<file path="config.mk">
export PLATFORM = asap7
export DESIGN_NAME = maxpool_unit
export DESIGN_NICKNAME = d
export VERILOG_FILES = /design/src/rtl/maxpool_unit.sv
export SDC_FILE = /design/constraint.sdc
export NUM_CORES = 1
export LEC_CHECK = 0
export CAP_MARGIN = 10
export CORE_MARGIN = 1.2
export CORE_UTILIZATION = 45
export CORNER = TC
export CTS_BUF_LIST = BUFx8_ASAP7_75t_R
export DETAILED_ROUTE_END_ITERATION = 8
export DONT_BUFFER_PORTS = 1
export GPL_TIMING_DRIVEN = 0
export PLACE_DENSITY_LB_ADDON = 0.15
export SLEW_MARGIN = 5
export SYNTH_ARGS = -nofsm -noshare
export SYNTH_HDL_FRONTEND = slang
export SYNTH_SLANG_ARGS = --single-unit
</file>
<file path="constraint.sdc">
# times in ps, capacitances in fF
create_clock -name clk -period 489 [get_ports clk]
set_input_delay 73.35 -clock clk [delete_from_list [all_inputs] [get_ports clk]]
set_output_delay 73.35 -clock clk [all_outputs]
set_load 2 [all_outputs]
</file>
<file path="src/rtl/maxpool_unit.sv">
// 2x2 stride-2 signed max-pooling over a row-major valid-strobed stream.
// Even rows park horizontal pair maxima in a line buffer; odd rows combine and emit.
module maxpool_unit #(
    parameter int IMG_W  = 28,
    parameter int IMG_H  = 28,
    parameter int DATA_W = 16
) (
    input  logic                     clk,
    input  logic                     rst_n,
    input  logic signed [DATA_W-1:0] in_data,
    input  logic                     valid_in,
    input  logic                     frame_clear,
    output logic signed [DATA_W-1:0] out_data,
    output logic                     valid_out,
    output logic                     frame_done
);

    localparam int CW  = (IMG_W > 1) ? $clog2(IMG_W) : 1;
    localparam int RW  = (IMG_H > 1) ? $clog2(IMG_H) : 1;
    localparam int LB  = IMG_W / 2;
    localparam int LBW = (LB > 1) ? $clog2(LB) : 1;

    generate
        if ((IMG_W % 2) != 0 || IMG_W < 2) begin : g_bad_img_w
            $error("maxpool_unit: IMG_W must be even and >= 2");
        end
        if ((IMG_H % 2) != 0 || IMG_H < 2) begin : g_bad_img_h
            $error("maxpool_unit: IMG_H must be even and >= 2");
        end
    endgenerate

    logic [CW-1:0]            col_q, col_d, cur_col;
    logic [RW-1:0]            row_q, row_d, cur_row;
    logic signed [DATA_W-1:0] pair_q, pair_d;
    logic signed [DATA_W-1:0] out_q, out_d;
    logic                     vout_q, vout_d;
    logic                     fdone_q, fdone_d;
    logic signed [DATA_W-1:0] hmax, lb_rdata, pool;
    logic [LBW-1:0]           lb_idx;
    logic                     lb_we;
    logic                     col_last, row_last;

    // Contents are written on every even row before the odd row reads them.
    logic signed [DATA_W-1:0] linebuf [LB];

    // frame_clear rebases the position so a same-cycle sample is pixel (0,0).
    assign cur_col  = frame_clear ? '0 : col_q;
    assign cur_row  = frame_clear ? '0 : row_q;
    assign col_last = (cur_col == CW'(IMG_W - 1));
    assign row_last = (cur_row == RW'(IMG_H - 1));
    assign lb_idx   = LBW'(cur_col >> 1);
    assign lb_rdata = linebuf[lb_idx];
    assign hmax     = (in_data > pair_q) ? in_data : pair_q;
    assign pool     = (lb_rdata > hmax) ? lb_rdata : hmax;

    always_comb begin
        col_d   = cur_col;
        row_d   = cur_row;
        pair_d  = pair_q;
        out_d   = out_q;
        vout_d  = 1'b0;
        fdone_d = 1'b0;
        lb_we   = 1'b0;
        if (valid_in) begin
            if (!cur_col[0]) begin
                pair_d = in_data;
            end else if (!cur_row[0]) begin
                lb_we = 1'b1;
            end else begin
                out_d   = pool;
                vout_d  = 1'b1;
                fdone_d = col_last && row_last;
            end
            if (col_last) begin
                col_d = '0;
                row_d = row_last ? '0 : cur_row + RW'(1);
            end else begin
                col_d = cur_col + CW'(1);
            end
        end
    end

    always_ff @(posedge clk or negedge rst_n) begin
        if (!rst_n) begin
            col_q   <= '0;
            row_q   <= '0;
            pair_q  <= '0;
            out_q   <= '0;
            vout_q  <= 1'b0;
            fdone_q <= 1'b0;
        end else begin
            col_q   <= col_d;
            row_q   <= row_d;
            pair_q  <= pair_d;
            out_q   <= out_d;
            vout_q  <= vout_d;
            fdone_q <= fdone_d;
        end
    end

    always_ff @(posedge clk) begin
        if (lb_we) begin
            linebuf[lb_idx] <= hmax;
        end
    end

    assign out_data   = out_q;
    assign valid_out  = vout_q;
    assign frame_done = fdone_q;

endmodule
</file>
-- After elaboration in Yosys (flattened, before gate mapping)
Memories as Yosys holds them, arrays and structs flattened.
Index checks and enable logic that the tools add are counted.
- register bits: 44
- bits in writable memories: 224
- input bits: 20
- logic and storage cells: 37
- memories kept: 1
- memory list (name ; depth ; bits a word ; read ports ; clocked after Yosys merged registers in ; write ports ; line ; source):
    linebuf ; 14 ; 16 ; 1 ; 0 ; 1 ; 44 ; logic signed [DATA_W-1:0] linebuf [LB];
- $add $sub $neg: 2
- order comparisons: 2
- eq/ne operators: 2
- mux-type cells: 20
- bitwise gates (word level): 1
- reductions and logical operators: 3
- operators by type and width (kind ; count):
    $mux W5 ; 7
    $gt A16 B16 Y1 ; 2
    $mux W16 ; 2
    $mux W1 ; 11
    $add A5 B1 Y5 const B ; 2
    $eq A5 B5 Y1 const B ; 2
    $reduce_and A3 Y1 ; 1
    $reduce_and A2 Y1 ; 1
    $logic_and A1 B1 Y1 ; 1
    $not A1 Y1 ; 1

-- Depth between registers and ports, before layout
- word-level depth: 6
- gate-level depth with buffers: 17
- depth with buffers taken out: 12

-- Least setup slack after synthesis
OpenSTA, ideal clock, no wires.
- path kind: register to register
- from: register pair_q[14]
- to: register out_q[4], in the netlist out_data[4]
- library setup time: 18.9 ps
- data arrival time: 520.9 ps
- slack: -50.8 ps
- cell stages (with the launch flop): 15
- buffers on the path: 2
- cells stage by stage: DFFASRHQNx1 XOR2x2 AND4x2 AND4x2 AO211x2 BUFx12f AOI21x1 OA21x2 OR5x1 NOR2x1 AND5x1 MAJx3 BUFx12f OA31x2 AO22x2
- longest elaborated chain between the ends: 4
- RTL lines (item ; line ; source):
    start: declaration ; 34 ; logic signed [DATA_W-1:0] pair_q, pair_d;
    start signal: assignment ; 94 ; pair_q <= pair_d;
    $gt A16 B16 Y1 ; 53 ; assign hmax = (in_data > pair_q) ? in_data : pair_q;
    $mux W16 * ; 53 ;
    $gt A16 B16 Y1 ; 54 ; assign pool = (lb_rdata > hmax) ? lb_rdata : hmax;
    $mux W16 * ; 54 ;
    end signal: assignment ; 95 ; out_q <= out_d;
    end: declaration ; 35 ; logic signed [DATA_W-1:0] out_q, out_d;
Mark *: on every way between the ends. The rest lies on a longest branch, timed or not.
A chain may end at the register's enable or synchronous reset.

-- Worst setup path after layout
- from: register col_q[1]
- to: register out_q[7], in the netlist out_data[7]
- longest elaborated chain between the ends: 4
- RTL lines (item ; line ; source):
    start: declaration ; 32 ; logic [CW-1:0] col_q, col_d, cur_col;
    start signal: assignment ; 92 ; col_q <= col_d;
    $mux W5 * ; 47 ; assign cur_col = frame_clear ? '0 : col_q;
    $mem_v2 Z14 W16 * ; -- ;
    $gt A16 B16 Y1 ; 54 ;
    $mux W16 * ; 54 ;
Marks and branches as above.

==> impl_metrics.csv <==
group,metric,value,unit
timing,fmax,1750,MHz
setup_path,arrival,634,ps
clocking,clkTransAtPathRegs,15,ps
hold_path,hold_path.class,"in -> reg",
timing,final.period_utilization,117,%
floorplan,die_area,571,sq um
placement,hpwlAfterDp,4130,microns
placement,gp_congestion,0.597,
power,p_comb_share,29.3,%
timing,max_slew_margin,31.2,%
timing,slew_viol_final,0,
routing,dr.pass1.iters,4,
synthesis,ys_warn_count,1,
power,switchingPower,0.551,mW
global_route,grt_pass1_wl,8200,microns
timing,min_period,570,ps
setup_path,crit_fanout,10,
final_layout,drive_gt1_share,40.6,%
final_layout,diodes,0,
setup_path,start_kind,"flop",
power,sw_frac_of_total,31.6,%
clocking,htree_levels,2,
clocking,cts_tree,"built",
synthesis,syn_inst,1567,
synthesis,synth_area_leaders,"DFFHQNx1 (31%), DFFASRHQNx1 (8.0%), NAND2x1 (8.0%)",
final_layout,nNetsFinal,1717,
synthesis,postSynth.topFlopCell,"DFFHQNx1",
final_layout,syn2layout_area_growth,9.67,%
routing,drc_errors,0,
job,drv_cap,0,
setup_path,end_kind,"flop",
routing,wirelength,5700,microns
clocking,clk_latency,85,ps
timing,final.setup_skew,6.01,ps
timing,rsz0062_at_grt,"true",
run_status,failed_checks,"negative setup slack",
clocking,root_buffer,"BUFx8",
floorplan,row_count,79,
timing,hold_violations,0,
floorplan,ioPinCount,38,
synthesis,synth_top_area_cell,"DFFHQNx1",
power,p_int,1.20,mW
power,p_leak,222,nW
synthesis,synthDistinctLibCells,50,
global_route,grt_pass1_vias,13200,
setup_path,path_class,"reg -> reg",
synthesis,ys_ff_latch,268,
synthesis,avgSynthCellArea,0.133,sq um
power,clockPowerShare,30.1,%
final_layout,final_cell_mix,"DFFHQNx1 (224), NAND2x1 (189), OA21x2 (154)",
setup_path,critPathRequiredTime,553,ps
final_layout,final_core_util,49.9,%
synthesis,synth_area,208,sq um
placement,pre_cts_slack,-117,ps
clocking,cts_buffer_depth,3,
power,peakVddDrop,3.78,mV
run_status,status,"complete, but fails checks",
synthesis,synth_top_cell_area_share,31.4,%
power,seqPwrFrac,40.7,%
routing,viasPerCell,8.16,
global_route,grtUsageTotal,11.9,%
floorplan,start_util,45.5,%
routing,wl_per_cell,3.03,microns
global_route,grt_overflow,0,
floorplan,die_w,23.9,microns
floorplan,coreArea,457,sq um
timing,worstMarginPinSlew,220,ps
global_route,grt_max_degree,45,
routing,drt_iter0_drc,266,
clocking,cts.sink_count,268,
timing,setup_viol,15,
placement,numPortBuffers,0,
final_layout,final_common_cell,"DFFHQNx1",
timing,timing.final.ws_setup,-81.0,ps
routing,vias,15300,
power,p_per_area,7660,mW/mm^2
floorplan,die_y,23.9,microns
synthesis,seq_area_frac_synth,39.4,%
synthesis,async_flop_share,16.4,%
routing,ant_nets,0,
clocking,cts_buffers,35,
per-layer routing:
layer | global-route usage [%] | wire length, microns | vias up
M7 | 0 | 0 | -
M6 | 0 | 0 | 0
M5 | 2.37 | 145 | 0
M4 | 2.64 | 503 | 89
M3 | 24.9 | 2820 | 862
M2 | 27.9 | 2230 | 8828
M1 | - | - | 5567
power groups by stage:
stage	Combinational [mW]	Clock (mW)	Sequential [mW]
after global placement	0.462	0	0.731
after CTS	0.505	0.528	0.711
after detailed placement	0.464	0	0.731
after floorplan	0.392	0	0.727
after global routing	0.530	0.551	0.713
final	0.511	0.525	0.711
path summary, 6_finish.rpt:
kind / from / to / slack, ps / depth (start not counted)
setup / recovery: col_q[1] / out_data[7] / -81 / 15
hold / removal: in_data[6] / pair_q[6] / 12 / 2
setup reg to reg: col_q[1] / out_data[7] / -81 / 15
hold reg to reg: linebuf[5][10] / linebuf[5][10] / 53 / 1
max in group asynchronous: rst_n / valid_out / 414 / 1
min in group asynchronous: rst_n / pair_q[7] / 27 / 1
state kept, by name (all words and copies together) (netlist names):
signal      flops
row_q           5
valid_out       1
pair_q         16
out_data       16
linebuf       224
frame_done      1
col_q           5
per-stage QoR:
step	power (mW)	hold slack [ps]	instances	area (sq um)	TNS, ps
3_5_place_dp	1.19	53.0	1768	215	-1666
4_1_cts	1.74	7.55	1877	228	-1113
5_1_grt	1.79	6.47	1880	228	-1338
6_report	1.75	11.5	1880	228	-1187
2_1_floorplan	1.12	50.9	1610	210	-620
3_3_place_gp	1.19	52.1	1768	215	-1644
repair_timing:
action / CTS / global route
hold endpoints to repair: 58 / 0
pin swaps: 23 / 5
hold buffers: 15 / 0
cloned: 5 / 0
setup endpoints to repair: 15 / 15
setup buffers: 28 / 3
gates resized for setup: 39 / 1
synthesized netlist by cell type (7+ instances only):
cell type	number
BUFx2	112
AND3x1	35
AO211x2	7
OA211x2	73
AO221x1	12
XOR2x2	13
AND4x1	8
INVx1	102
AO221x2	8
DFFHQNx1	224
OR2x2	35
OR3x1	36
AND2x2	135
OA31x2	11
AO21x1	82
NAND2x1	190
DFFASRHQNx1	44
AO32x1	9
OA21x2	154
AOI211x1	11
OAI21x1	41
AOI21x1	120
NOR2x1	32
AO22x2	10
worst max-delay path, cell delays in order (launching register included):
cell and delay [ps]:
DFFASRHQNx1 78, NOR2x2 30, BUFx3 42, BUFx2 51, AND2x2 33, AOI21x1 10
AO21x1 25, AO221x2 45, OA22x2 32, AND3x4 29, AO221x1 34, AOI211x1 25
BUFx3 32, BUFx6f 24, OA31x2 27, AO22x2 21
layout make-up:
cell class	instances	area (sq um)
tie	44	1.92
timing repair buffer	50	4.37
fill	2412	229
sequential	268	82.0
buffer	127	10.8
clock buffer	39	6.82
multi-input combinational	1068	112
inverter	103	4.53
tap	158	4.61
clock inverter	23	1.17
cells by family (layout without fill, tap and decap cells):
logic type                 count (synthesis)  in the layout  synth area share, %
buffers and inverters                    231            342                 7.11
and+or+nand+nor                          495            495                 21.3
AOI/OAI and AO/OA                        547            548                 30.3
other                                      1             44               0.0210
adders and majority gates                  5              5                0.322
DFF                                      268            268                 39.4
xor gates and xnor gates                  20             20                 1.55
(Power assumes the default switching activity.)
